File: src/rtl/uart_pkg.sv
// -----------------------------------------------------------------------------
// uart_pkg
// Types and constants shared by the memory-mapped UART transmitter.
//   uart_tx_state_t : transmitter FSM state encoding
//   UART_TX_ADDR    : store address the core decodes to push a byte
//   clks_per_bit()  : core clock cycles per serial bit (integer division)
// -----------------------------------------------------------------------------
package uart_pkg;

    typedef enum logic [1:0] {
        IDLE  = 2'd0,
        START = 2'd1,
        DATA  = 2'd2,
        STOP  = 2'd3
    } uart_tx_state_t;

    // Output register sits at 16384; the UART data port is the next word.
    localparam logic [31:0] UART_TX_ADDR = 32'd16388;

    function automatic int unsigned clks_per_bit(input int unsigned clk_hz,
                                                 input int unsigned baud);
        return clk_hz / baud;
    endfunction

endpackage

File: src/rtl/sync_fifo.sv
// -----------------------------------------------------------------------------
// sync_fifo
// Single-clock FIFO with first-word fall-through read data.
//   clk_i, rstn_i      : clock, asynchronous active-low reset
//   push_i/push_data_i : write one entry (ignored while full)
//   pop_i              : drop the head entry (ignored while empty)
//   pop_data_o         : current head entry
//   full_o/empty_o     : occupancy flags, derived from count_o
//   count_o            : number of stored entries, 0..DEPTH
//
// Handshake: a push is taken on an edge where push_i=1 and full_o=0; a pop is
// taken on an edge where pop_i=1 and empty_o=0. Both may happen on the same
// edge, in which case count_o is unchanged and both pointers advance. Note a
// push while full is dropped even if a pop happens on the same edge.
// -----------------------------------------------------------------------------
module sync_fifo #(
    parameter int WIDTH = 8,
    parameter int DEPTH = 8
) (
    input  logic                       clk_i,
    input  logic                       rstn_i,
    input  logic                       push_i,
    input  logic [WIDTH-1:0]           push_data_i,
    input  logic                       pop_i,
    output logic [WIDTH-1:0]           pop_data_o,
    output logic                       full_o,
    output logic                       empty_o,
    output logic [$clog2(DEPTH):0]     count_o
);

    localparam int AW = $clog2(DEPTH);
    localparam int CW = AW + 1;

    if ((DEPTH < 2) || ((DEPTH & (DEPTH - 1)) != 0)) begin : g_bad_depth
        $error("sync_fifo: DEPTH must be a power of two and at least 2");
    end

    logic [WIDTH-1:0] mem_q [DEPTH];
    logic [AW-1:0]    wr_ptr_q, wr_ptr_d;
    logic [AW-1:0]    rd_ptr_q, rd_ptr_d;
    logic [CW-1:0]    count_q, count_d;
    logic             push_ok;
    logic             pop_ok;

    assign full_o     = (count_q == CW'(DEPTH));
    assign empty_o    = (count_q == '0);
    assign count_o    = count_q;
    assign pop_data_o = mem_q[rd_ptr_q];

    assign push_ok = push_i && !full_o;
    assign pop_ok  = pop_i  && !empty_o;

    always_comb begin
        wr_ptr_d = wr_ptr_q;
        rd_ptr_d = rd_ptr_q;
        count_d  = count_q;
        if (push_ok) begin
            wr_ptr_d = wr_ptr_q + AW'(1);
        end
        if (pop_ok) begin
            rd_ptr_d = rd_ptr_q + AW'(1);
        end
        if (push_ok && !pop_ok) begin
            count_d = count_q + CW'(1);
        end else if (pop_ok && !push_ok) begin
            count_d = count_q - CW'(1);
        end
    end

    always_ff @(posedge clk_i or negedge rstn_i) begin
        if (!rstn_i) begin
            wr_ptr_q <= '0;
            rd_ptr_q <= '0;
            count_q  <= '0;
        end else begin
            wr_ptr_q <= wr_ptr_d;
            rd_ptr_q <= rd_ptr_d;
            count_q  <= count_d;
        end
    end

    // Storage needs no reset: only entries between the pointers are ever read.
    always_ff @(posedge clk_i) begin
        if (push_ok) begin
            mem_q[wr_ptr_q] <= push_data_i;
        end
    end

endmodule

File: src/rtl/uart_tx_fifo.sv
// -----------------------------------------------------------------------------
// uart_tx_fifo
// Memory-mapped 8N1 UART transmitter with a byte FIFO in front of it.
//   clk_i, rstn_i        : core clock, asynchronous active-low reset
//   wr_en_i, wr_data_i   : push one byte per asserted cycle (from core store)
//   full_o, empty_o      : FIFO occupancy flags
//   count_o              : FIFO occupancy
//   busy_o               : transmitter FSM is not IDLE
//   overflow_o, clr_ovf_i: sticky push-while-full flag and its clear
//   tx_o                 : serial line, idle high, LSB first
//   dbg_state_o          : current transmitter FSM state
//
// Handshake: wr_en_i is a one-cycle request with no ready; it is accepted on
// the edge only if full_o is low, otherwise the byte is lost and overflow_o
// is set on that edge. The FSM pops the FIFO head internally.
// -----------------------------------------------------------------------------
module uart_tx_fifo
    import uart_pkg::*;
#(
    parameter int unsigned CLK_FREQ_HZ = 100000000,
    parameter int unsigned BAUD        = 115200,
    parameter int unsigned FIFO_DEPTH  = 8
) (
    input  logic                          clk_i,
    input  logic                          rstn_i,
    input  logic                          wr_en_i,
    input  logic [7:0]                    wr_data_i,
    output logic                          full_o,
    output logic                          empty_o,
    output logic [$clog2(FIFO_DEPTH):0]   count_o,
    output logic                          busy_o,
    output logic                          overflow_o,
    input  logic                          clr_ovf_i,
    output logic                          tx_o,
    output uart_tx_state_t                dbg_state_o
);

    localparam int unsigned CLKS_PER_BIT = clks_per_bit(CLK_FREQ_HZ, BAUD);
    localparam int          BW           = (CLKS_PER_BIT < 2) ? 1 : $clog2(CLKS_PER_BIT);

    if (CLKS_PER_BIT < 2) begin : g_bad_baud
        $error("uart_tx_fifo: CLK_FREQ_HZ / BAUD must be at least 2");
    end

    // -------------------------------------------------------------------------
    // FIFO
    // -------------------------------------------------------------------------
    logic [7:0] fifo_head;
    logic       fifo_pop;

    sync_fifo #(
        .WIDTH (8),
        .DEPTH (int'(FIFO_DEPTH))
    ) u_fifo (
        .clk_i       (clk_i),
        .rstn_i      (rstn_i),
        .push_i      (wr_en_i),
        .push_data_i (wr_data_i),
        .pop_i       (fifo_pop),
        .pop_data_o  (fifo_head),
        .full_o      (full_o),
        .empty_o     (empty_o),
        .count_o     (count_o)
    );

    // -------------------------------------------------------------------------
    // Sticky overflow flag; a new overflow beats a clear on the same edge.
    // -------------------------------------------------------------------------
    logic overflow_q, overflow_d;

    always_comb begin
        overflow_d = overflow_q;
        if (clr_ovf_i) begin
            overflow_d = 1'b0;
        end
        if (wr_en_i && full_o) begin
            overflow_d = 1'b1;
        end
    end

    always_ff @(posedge clk_i or negedge rstn_i) begin
        if (!rstn_i) begin
            overflow_q <= 1'b0;
        end else begin
            overflow_q <= overflow_d;
        end
    end

    assign overflow_o = overflow_q;

    // -------------------------------------------------------------------------
    // Transmit FSM
    // -------------------------------------------------------------------------
    uart_tx_state_t state_q;
    logic [BW-1:0]  baud_q;
    logic [2:0]     bit_q;
    logic [7:0]     shift_q;
    logic           tx_q;
    logic           busy_q;
    logic           baud_last;

    assign baud_last = (baud_q == BW'(CLKS_PER_BIT - 1));

    // The head is taken either from IDLE or straight out of a finishing stop
    // bit, which is what keeps back-to-back frames contiguous.
    assign fifo_pop = !empty_o &&
                      ((state_q == IDLE) || ((state_q == STOP) && baud_last));

    always_ff @(posedge clk_i or negedge rstn_i) begin
        if (!rstn_i) begin
            state_q <= IDLE;
            baud_q  <= '0;
            bit_q   <= '0;
            shift_q <= '0;
            tx_q    <= 1'b1;
            busy_q  <= 1'b0;
        end else begin
            case (state_q)
                IDLE: begin
                    baud_q <= '0;
                    if (!empty_o) begin
                        shift_q <= fifo_head;
                        tx_q    <= 1'b0;
                        busy_q  <= 1'b1;
                        state_q <= START;
                    end
                end

                START: begin
                    if (baud_last) begin
                        baud_q  <= '0;
                        bit_q   <= '0;
                        tx_q    <= shift_q[0];
                        state_q <= DATA;
                    end else begin
                        baud_q <= baud_q + BW'(1);
                    end
                end

                DATA: begin
                    if (baud_last) begin
                        baud_q  <= '0;
                        shift_q <= {1'b0, shift_q[7:1]};
                        if (bit_q == 3'd7) begin
                            tx_q    <= 1'b1;
                            state_q <= STOP;
                        end else begin
                            // Next bit is shift_q[1] before the shift lands.
                            bit_q <= bit_q + 3'd1;
                            tx_q  <= shift_q[1];
                        end
                    end else begin
                        baud_q <= baud_q + BW'(1);
                    end
                end

                STOP: begin
                    if (baud_last) begin
                        baud_q <= '0;
                        if (!empty_o) begin
                            shift_q <= fifo_head;
                            tx_q    <= 1'b0;
                            state_q <= START;
                        end else begin
                            busy_q  <= 1'b0;
                            state_q <= IDLE;
                        end
                    end else begin
                        baud_q <= baud_q + BW'(1);
                    end
                end

                default: begin
                    baud_q  <= '0;
                    tx_q    <= 1'b1;
                    busy_q  <= 1'b0;
                    state_q <= IDLE;
                end
            endcase
        end
    end

    assign tx_o        = tx_q;
    assign busy_o      = busy_q;
    assign dbg_state_o = state_q;

endmodule

File: config.mk
export PLATFORM = asap7
export DESIGN_NAME = uart_tx_fifo
export DESIGN_NICKNAME = d
export VERILOG_FILES = /design/src/rtl/uart_pkg.sv /design/src/rtl/sync_fifo.sv /design/src/rtl/uart_tx_fifo.sv
export SDC_FILE = /design/constraint.sdc
export NUM_CORES = 1
export LEC_CHECK = 0
export ABC_AREA = 1
export BUFFER_PORTS_ARGS = -buffer_cell BUFx2_ASAP7_75t_R
export CORE_MARGIN = 1
export CORE_UTILIZATION = 35
export CORNER = BC
export CTS_BUF_LIST = BUFx16f_ASAP7_75t_R
export DETAILED_ROUTE_END_ITERATION = 10
export PLACE_DENSITY = 0.51
export SYNTH_ARGS = -nofsm -noshare
export SYNTH_HDL_FRONTEND = slang
export SYNTH_SLANG_ARGS = --single-unit
export TNS_END_PERCENT = 1
File: constraint.sdc
# times in ps, capacitances in fF
create_clock -name clk_i -period 260 [get_ports clk_i]
set_input_delay 26 -clock clk_i [delete_from_list [all_inputs] [get_ports clk_i]]
set_output_delay 26 -clock clk_i [all_outputs]
set_load 3 [all_outputs]
# == Word-level counts from Yosys, hierarchy flattened ==
# Memories as Yosys holds them, arrays and structs flattened.
# Index checks and enable logic that the tools add are counted.
# classes
n_addsub,6
eq_ne,13
mux,33
reduce_logical,25
# ops
operator,n
$mux 8,3
$pmux 8 s3,1
$pmux 10 s2,1
$ne 2x2->1 const B,7
$mux 1,13
$add 10x1->10 const B,1
$eq 10x10->1 const B,1
$mux 10,1
$mux 2,5
$add 3x1->3 const B,3
$mux 3,3
$mux 4,2
$pmux 2 s4,1
$reduce_and 4->1,2
$reduce_bool 2->1,4
$logic_and 1x1->1,7
$pmux 3 s2,1
$reduce_and 3->1,2
$reduce_and 5->1,1
$add 4x1->4 const B,1
$eq 2x2->1 const B,2
$eq 4x4->1 const B,1
$logic_not 1->1,4
$logic_not 4->1,1
other kinds (9),9
# word_totals
regBits,36
ramBits,64
input_bits,12
output_inout_bits,11
wordCells,88
n_memories,1
# mem_list
name,words,width,rd,rd_ports_with_merged_regs,write_ports,line_no,text
u_fifo.mem_q,8,8,1,0,1,sync_fifo.sv:38,logic [WIDTH-1:0] mem_q [DEPTH];

# == Logic depth before layout (Yosys ltp) ==
# Gate-level depths: netlist (run 1).
# logic_depth
word_depth,8
ltp_mapped,11
mapped_depth_nobuf,11

# == Modules after synthesis ==
# From an unflattened synthesis (run 1), not the netlist that was laid out.
# hier_totals
hier_cells,600
hier_area_um2,78.980
# by_module_without_submodules
mod,n_inst,cells_each,area_per_inst_um2
sync_fifo,1,416,54.792
uart_tx_fifo,1,184,24.188

# == Worst setup path before layout (run 1) ==
# OpenSTA, ideal clock, no wires.
# synth_path
path_kind,register to register
startpoint,"register u_fifo.count_q[0], in the netlist u_fifo.count_o[0]"
endpoint,"register u_fifo.count_q[2], in the netlist u_fifo.count_o[2]"
arrival_time_ps,238.1
required_time_ps,254.1
slack_ps,16.0
path_stages_with_launch,11
n_path_buf,0
synth_period_minus_slack_ps,244.0
cell_sequence,DFFASRHQNx1 > AND3x2 > INVx2 > OAI21x1 > INVx2 > NAND2x1 > FAx1 > INVx1 > NOR3x1 > OAI21x1 > NAND2x1
# synth_via
elab_chain_len,7
elab_cells_between_ends,16
# synth_rtl
item,line_no,text
"start, declared",sync_fifo.sv:41,"logic [CW-1:0] count_q, count_d;"
"start signal, assigned",sync_fifo.sv:78,count_q <= count_d;
"parallel branches: the longest is 7 deep, another holds $sub 4x1->4",n/a,
# Several ways; the timed one is not identified. The select of a mux whose other input is x is not followed.
# A chain may end at the register's enable or synchronous reset.

# == Final worst setup path (run 1) ==
# layout_path
startpoint,"register u_fifo.count_q[2], in the netlist u_fifo.count_o[2]"
endpoint,"register u_fifo.count_q[2], in the netlist u_fifo.count_o[2]"
# The elaborated chain is that of the path after synthesis.

==> results of run 1 <==
-- state kept, by name, indices dropped and copies added, names as in the netlist, 2 cells and up --
name,cells
u_fifo.mem_q,64
baud_q,10
shift_q,8
u_fifo.count_o,4
bit_q,3
u_fifo.rd_ptr_q,3
u_fifo.wr_ptr_q,3
dbg_state_o,2
-- per-stage QoR --
| step | cell area (µm²) | hold slack [ps] | worst slack, ps | cells | power [mW] |
|---|---|---|---|---|---|
| detailed placement | 79.6 | 35.0 | 17.8 | 706 | 1.84 |
| global route | 83.8 | 2.15 | 8.50 | 722 | 2.51 |
| finish | 83.8 | 2.95 | 17.1 | 722 | 2.44 |
| floorplan | 76.6 | 0.208 | 16.0 | 596 | 1.76 |
| global placement | 79.6 | 34.7 | 23.6 | 706 | 1.83 |
| CTS | 83.8 | 2.01 | 16.3 | 722 | 2.45 |
-- cell type report --
| type | count | area, µm² | share of cell area (%) |
|---|---|---|---|
| tie cells | 36 | 1.57 | 1.88 |
| clock inverters | 6 | 0.948 | 1.13 |
| multi-input cells | 374 | 37.2 | 44.4 |
| inverters | 50 | 2.26 | 2.70 |
| clock buffers | 10 | 3.21 | 3.83 |
| flip-flops and latches | 100 | 32.3 | 38.6 |
| well taps | 106 | 3.09 | 3.69 |
| repair buffers | 40 | 3.18 | 3.79 |
-- layer usage --
metal	up-vias	GRT usage [%]	wire length, µm
M7	-	0	0
M1	1880	-	-
M2	2630	14.4	593
M6	0	0	0
M4	21	1.54	53
M3	117	12.9	692
M5	0	1.33	26
-- logic make-up (layout without fill, tap and decap cells) --
group	count (synthesis)	after routing	synth area share, %
AOI/OAI and AO/OA	178	178	24.6
other	1	36	0.0583
DFF	100	100	43.0
and+or+nand+nor	187	187	23.0
adders and majority gates	1	1	0.272
buffers and inverters	86	106	7.32
xor gates and xnor gates	8	8	1.71
-- synthesized netlist by cell type, types with 3 or more instances --
cell,count
AO22x1,3
AND3x1,16
INVx2,5
DFFHQNx1,64
AO21x1,74
AO21x2,4
BUFx4f,6
OR2x2,3
DFFASRHQNx1,36
BUFx2,22
NAND3x1,6
BUFx3,4
BUFx6f,4
XOR2x2,8
AND2x2,13
OAI21x1,66
INVx1,45
NAND2x1,73
NOR2x1,66
NOR2x2,3
OA21x2,9
AOI21x1,19
-- worst max-delay path: cells and delay by family, from the launching register on --
family / cells / cell delay, ps
buffers and inverters: 3 / 49
AO/OA/AOI/OAI: 1 / 22
flip-flops: 1 / 51
adder cells (fa/ha/maj): 1 / 21
AND/OR/NAND/NOR: 5 / 84
-- path summary, 6_finish.rpt --
kind	startpoint	end	slack, ps	cells after the start
max	u_fifo.count_o[2]	u_fifo.count_o[2]	17	10
min	clr_ovf_i	overflow_o	3	3
max reg2reg	u_fifo.count_o[2]	u_fifo.count_o[2]	17	10
min reg2reg	u_fifo.mem_q[4][1]	u_fifo.mem_q[4][1]	35	1
max in group asynchronous	rstn_i	tx_o	201	1
min in group asynchronous	rstn_i	shift_q[3]	8	1
-- power groups by stage --
stage                     logic (mW)  clock network [mW]  registers [mW]
after global routing           0.745               0.644            1.13
after global placement         0.702                   0            1.13
after detailed placement       0.710                   0            1.13
final                          0.705               0.619            1.11
after floorplan                0.648                   0            1.11
after CTS                      0.711               0.627            1.11
==> flow_summary.yaml, run 1 <==
run_status:
  outcome: "completed"
route:
  dr.pass1.iters: 2
  viasPerCell: 6.44
  drt_iter0_markers: 66
  ant_nets: 0
  drc_errors: 0
  wl_per_cell_um: 1.89
  routed_wl_mm: 1.36
  vias: 4648
die:
  die-width_um: 16.6
  die-area_um2: 277
  num_io_pins: 23
  core_um2: 209
  dieHeight_um: 16.6
  start_util_pct: 36.0
  rows: 53
clocking:
  ctsResizeCount: 0
  cts_tree: "built"
  clkSinkCount: 100
  cts.clk_slew.worst_paths_ps: 11
  numCtsBuffers: 9
  hold_buffers: 0
  post-cts-setup-buffers: 0
  h-tree-depth: 3
  cts_root_buf: "BUFx16f"
  clock_path_buffers: 2
  clock_latency_ps: 41
sta:
  fin_crit_ps: 243
  max_slew_margin_pct: 61.9
  final.period_utilization_pct: 93.4
  tns_ps: 0
  skew_ps: 4.90
  maxSlewViolCount: 0
  rsz0062_at_grt: "no"
  fmax_ghz: 4.12
  setup_viol: 0
  finalHoldViolations: 0
  tightest_slew_ps: 122
pwr:
  power.leakage_nw: 48.3
  combPwrFrac_pct: 28.9
  seqPwrFrac_pct: 45.6
  power.share.clock_pct: 25.4
  internal-power_mw: 1.63
  netSwitchingFraction_pct: 33.0
  p_per_area_mw_per_mm2: 29100
  peakVddDrop_mv: 6.33
  power_switching_mw: 0.803
placement:
  place_congestion: 0.532
  io_buffers: 22
  dp_hpwl_um: 976
finish:
  diodes: 0
  layout_common_cells: "74 x AO21x1, 73 x NAND2x1, 66 x NOR2x1, 66 x OAI21x1, 64 x DFFHQNx1"
  nets: 624
  num-fill-cells: 1059
  syn2layout_area_growth_pct: 11.6
  drive_gt1_share_pct: 16.6
  layout_commonest_cell: "AO21x1"
  fin_util_pct: 40.2
setup_path:
  critPathRequiredTime_ps: 285
  timing.critical_path.cells: "AND3x2 > INVx2 > OAI21x1 > INVx2 > NAND2x1 > FAx1 > BUFx3 > NAND3x1 > NAND3x1 > NAND2x1"
  end_kind: "flip-flop"
  worstPathMaxFanout: 6
  cp_data_arrival_time_ps: 268
  slowest_delay_ps: 51
  slowest_stage: "DFFASRHQNx1"
  critical_path_class: "flip-flop to flip-flop"
  start_kind: "flip-flop"
logic_synthesis:
  yosysTopAreaCell: "DFFHQNx1"
  netlist_area_um2: 75.1
  synth_cells: 561
  synth_top_cell_area_share_pct: 24.9
  avgSynthCellArea_um2: 0.134
  ys.flop_type: "DFFHQNx1"
  yosysUniqueCellTypes: 31
  ys_seq_area_share_pct: 43.0
  ys_ff_latch: 100
  ys_top_cells_by_area: "DFFHQNx1 25%, DFFASRHQNx1 18%, OAI21x1 10%, AO21x1 8.6%, NAND2x1 8.5%"
  yosys_warnings: 1
  async_reset_ff_share_pct: 36.0
global_routing:
  track_usage_pct: 6.22
  gr-total-overflow: 0
  grt_pass1_vias: 4450
  grt_pass1_wl_mm: 2.23
  grt_max_degree: 37
hold_path:
  hold_path.class: "input pin to flip-flop"
run:
  drv_cap: 0
Power figures use the tool's default switching activity.
==> inputs of run 2 (changes only) <==
- CELL_PAD_IN_SITES_DETAIL_PLACEMENT: unset -> 0
- CELL_PAD_IN_SITES_GLOBAL_PLACEMENT: unset -> 1
- PLACE_DENSITY: 0.51 -> 0.6
- clock period: 260 -> 273 ps (I/O delays scaled with it)
==> flow_summary.yaml, run 2 (same netlist as run 1, synthesis figures left out) <==
sta:
  skew_ps: 3.60
  fin_crit_ps: 261
  final.period_utilization_pct: 95.5
  rsz0062_at_grt: "no"
  finalHoldViolations: 0
  fmax_ghz: 3.84
  setup_viol: 0
  setup_ws_ps: 12.3
  maxSlewViolCount: 0
  tns_ps: 0
  tightest_slew_ps: 124
  max_slew_margin_pct: 61.3
  whs_ps: 3.12
route:
  wl_per_cell_um: 1.90
  viasPerCell: 6.42
  drt_iter0_markers: 101
  ant_nets: 0
  wl_m2_um: 579
  vias: 4611
  routed_wl_mm: 1.37
  drc_errors: 0
  wl_m3_um: 708
  dr.pass1.iters: 2
  wl_m4_um: 61
placement:
  io_buffers: 22
  place_congestion: 0.528
  dp_slack_ps: 13.4
  dp_hpwl_um: 934
  place_area_um2: 79.3
  dp.cells: 702
clocking:
  clock_latency_ps: 40
  cts_root_buf: "BUFx16f"
  clock_path_buffers: 2
  post-cts-setup-buffers: 0
  clkSinkCount: 100
  numCtsBuffers: 9
  h-tree-depth: 3
  ctsResizeCount: 0
  cts_tree: "built"
  cts.clk_slew.worst_paths_ps: 12
  hold_buffers: 0
setup_path:
  timing.rr.end: "u_fifo.count_o[2]"
  critPathRequiredTime_ps: 309
  r2r_cells: 10
  start_kind: "flip-flop"
  end_kind: "flip-flop"
  reg2reg_from: "u_fifo.count_o[0]"
  worstPathMaxFanout: 7
  cp_data_arrival_time_ps: 296
  r2r_setup_slack_ps: 12
  critical_path_class: "flip-flop to flip-flop"
global_routing:
  grt_pass1_wl_mm: 2.23
  track_usage_pct: 6.29
  grt_pass1_vias: 4381
  grt_max_degree: 37
  gr-total-overflow: 0
finish:
  layout_common_cells: "74 x AO21x1, 73 x NAND2x1, 66 x NOR2x1, 66 x OAI21x1, 64 x DFFHQNx1"
  largestRegisters: "u_fifo.mem_q: 64 flops, baud_q: 10 flops, shift_q: 8 flops"
  layout_commonest_cell: "AO21x1"
  nets: 620
  diodes: 0
  regMostFlops: "u_fifo.mem_q"
  seqCellArea_um2: 32.3
  drive_gt1_share_pct: 16.2
  num-fill-cells: 1031
  final_area_um2: 84.3
  multi_input_area_um2: 37.2
  largest_register_ffs: 64
  stdcell_count: 718
  syn2layout_area_growth_pct: 12.3
  fin_util_pct: 40.4
pwr:
  seqPwrFrac_pct: 44.4
  power.share.clock_pct: 27.7
  power_switching_mw: 0.789
  total_power_mw: 2.38
  netSwitchingFraction_pct: 33.2
  peakVddDrop_mv: 6.95
  p_per_area_mw_per_mm2: 28200
  internal-power_mw: 1.59
  power.leakage_nw: 48.6
  combPwrFrac_pct: 28.0
run:
  drv_cap: 0
die:
  dieHeight_um: 16.6
  die-width_um: 16.6
  rows: 53
  start_util_pct: 36.0
  die-area_um2: 277
  num_io_pins: 23
  core_um2: 209
hold_path:
  hold_path.class: "input pin to flip-flop"
  holdPathEnd: "overflow_o"
  min_path_cells: 3
  min_from: "clr_ovf_i"
run_status:
  outcome: "completed"
==> run 2: area by class of cell <==
| type | count | share of cell area, % |
|---|---|---|
| multi-input combinational | 374 | 44.2 |
| sequential | 100 | 38.3 |
| clock buffer | 11 | 4.19 |
| tap | 106 | 3.67 |
| timing repair buffer | 36 | 3.42 |
| inverter | 50 | 2.68 |
| tie | 36 | 1.87 |
| clock inverter | 5 | 1.69 |
==> run 2: critical path: stages (launching register included) <==
cell         delay [ps]
DFFASRHQNx1          53
AND3x2               30
INVx2                 6
OAI21x1              30
INVx2                25
NAND2x1              23
FAx1                 29
INVx1                22
NOR3x1               16
OAI21x1              13
NAND2x1               7
==> run 2: worst max path at each step <==
stage	from	to	slack, ps	depth (start not counted)
2_1_floorplan	u_fifo.count_o[0]	u_fifo.count_o[2]	29	10
3_3_place_gp	u_fifo.count_o[0]	u_fifo.count_o[2]	20	10
3_5_place_dp	u_fifo.count_o[0]	u_fifo.count_o[2]	13	10
4_1_cts	u_fifo.count_o[0]	u_fifo.count_o[2]	12	10
5_1_grt	u_fifo.count_o[0]	u_fifo.count_o[2]	1	10
6_report	u_fifo.count_o[0]	u_fifo.count_o[2]	12	10
==> run 2: per-layer routing <==
| metal | vias up | part of all wire [%] | GRT usage, % |
|---|---|---|---|
| M1 | 1871 | - | - |
| M2 | 2612 | 42 | 14.2 |
| M3 | 103 | 52 | 13.1 |
| M4 | 25 | 4.5 | 2.17 |
| M5 | 0 | 1.2 | 1.04 |
| M6 | 0 | 0 | 0 |
| M7 | - | 0 | 0 |
==> run 2: power groups by stage <==
stage	clock (mW)	combinational [mW]	sequential, mW
after floorplan	0	0.617	1.06
after global placement	0	0.664	1.07
after detailed placement	0	0.671	1.07
after CTS	0.668	0.673	1.06
after global routing	0.685	0.705	1.07
final	0.658	0.665	1.06
==> inputs of run 3 (changes only) <==
- MAX_ROUTING_LAYER: unset -> M5
==> flow_summary.yaml, run 3 (same netlist as run 1, synthesis figures left out) <==
global_routing:
  track_usage_pct: 8.15
  grt_pass1_vias: 4431
  grt_pass1_wl_mm: 2.22
  grt_max_degree: 37
  gr-total-overflow: 0
sta:
  setup_ws_ps: 13.6
  final.period_utilization_pct: 95.0
  fmax_ghz: 3.86
  max_slew_margin_pct: 61.0
  whs_ps: 2.89
  tns_ps: 0
  tightest_slew_ps: 125
  fin_crit_ps: 259
  finalHoldViolations: 0
  setup_viol: 0
  maxSlewViolCount: 0
  rsz0062_at_grt: "no"
  skew_ps: 4.15
clocking:
  hold_buffers: 0
  cts_tree: "built"
  post-cts-setup-buffers: 0
  numCtsBuffers: 9
  clkSinkCount: 100
  cts.clk_slew.worst_paths_ps: 12
  h-tree-depth: 3
  cts_root_buf: "BUFx16f"
  ctsResizeCount: 0
  clock_latency_ps: 41
  clock_path_buffers: 2
hold_path:
  hold_path.class: "input pin to flip-flop"
route:
  drt_iter0_markers: 77
  dr.pass1.iters: 4
  ant_nets: 0
  wl_per_cell_um: 1.91
  vias: 4643
  viasPerCell: 6.47
  drc_errors: 0
  routed_wl_mm: 1.37
finish:
  layout_common_cells: "74 x AO21x1, 73 x NAND2x1, 66 x NOR2x1, 66 x OAI21x1, 64 x DFFHQNx1"
  largestRegisters: "u_fifo.mem_q: 64 flops, baud_q: 10 flops, shift_q: 8 flops"
  final_area_um2: 83.8
  nets: 620
  layout_commonest_cell: "AO21x1"
  syn2layout_area_growth_pct: 11.7
  stdcell_count: 718
  largest_register_ffs: 64
  diodes: 0
  drive_gt1_share_pct: 16.2
  regMostFlops: "u_fifo.mem_q"
setup_path:
  critical_path_class: "flip-flop to flip-flop"
  start_kind: "flip-flop"
  worstPathMaxFanout: 7
  critPathRequiredTime_ps: 308
  cp_data_arrival_time_ps: 294
  end_kind: "flip-flop"
run_status:
  outcome: "completed"
placement:
  place_area_um2: 79.3
  dp.cells: 702
  place_congestion: 0.570
  dp_slack_ps: 13.1
  dp_hpwl_um: 937
  io_buffers: 22
die:
  start_util_pct: 36.0
  die-width_um: 16.6
  rows: 53
  num_io_pins: 23
  core_um2: 209
  die-area_um2: 277
  dieHeight_um: 16.6
pwr:
  power.leakage_nw: 48.1
  peakVddDrop_mv: 5.96
  p_per_area_mw_per_mm2: 27800
run:
  drv_cap: 0
[run 3: cell types whose count changed in the layout (fill, tap and decap cells not counted), sizes merged]
| cell | previous run | this run |
|---|---|---|
| INV | 51 | 53 |
| BUF | 47 | 46 |
| CKINVDC | 4 | 3 |
[run 3: power by group]
group / switching (mW) / internal [mW]
Clock: 0.255 / 0.351
Sequential: 0.175 / 0.882
Combinational: 0.345 / 0.321
[run 3: stage by stage]
stage	util, %	power, mW
final	40.2	2.33
after floorplan	-	1.68
after detailed placement	38.0	1.75
after global routing	40.2	2.41
after CTS	40.2	2.35
after global placement	38.0	1.74
[run 3: path summary, 6_finish.rpt]
kind	from	end	slack (ps)	cells after the start
worst min register to register	u_fifo.mem_q[2][7]	u_fifo.mem_q[2][7]	35	1
max in group asynchronous	rstn_i	tx_o	212	1
min in group asynchronous	rstn_i	shift_q[2]	9	1
worst max-delay path	u_fifo.count_o[2]	u_fifo.count_o[2]	14	10
worst min-delay path	clr_ovf_i	overflow_o	3	3
worst max register to register	u_fifo.count_o[2]	u_fifo.count_o[2]	14	10
[run 3: metal layers]
metal	wire, µm	vias up	track usage (%)
M4	60	28	1.74
M3	710	114	13.3
M1	-	1871	-
M5	24	0	1.52
M6	0	0	-
M2	579	2630	13.9
M7	0	-	-
[run 3: critical path, cell delays in order (launching register included)]
cell and delay [ps]:
DFFASRHQNx1 51, AND3x2 31, INVx2 6, OAI21x1 30
INVx2 25, NAND2x1 23, FAx1 29, INVx1 22
NOR3x1 16, OAI21x1 13, NAND2x1 7
[run 3: area by class of cell]
type                    count  area (µm²)
well taps                 106        3.09
repair buffers             36        2.89
clock inverters             6        1.28
multi-input cells         374        37.2
tie cells                  36        1.57
flip-flops and latches    100        32.3
clock buffers              10        3.21
fillers                  1037         125
inverters                  50        2.26
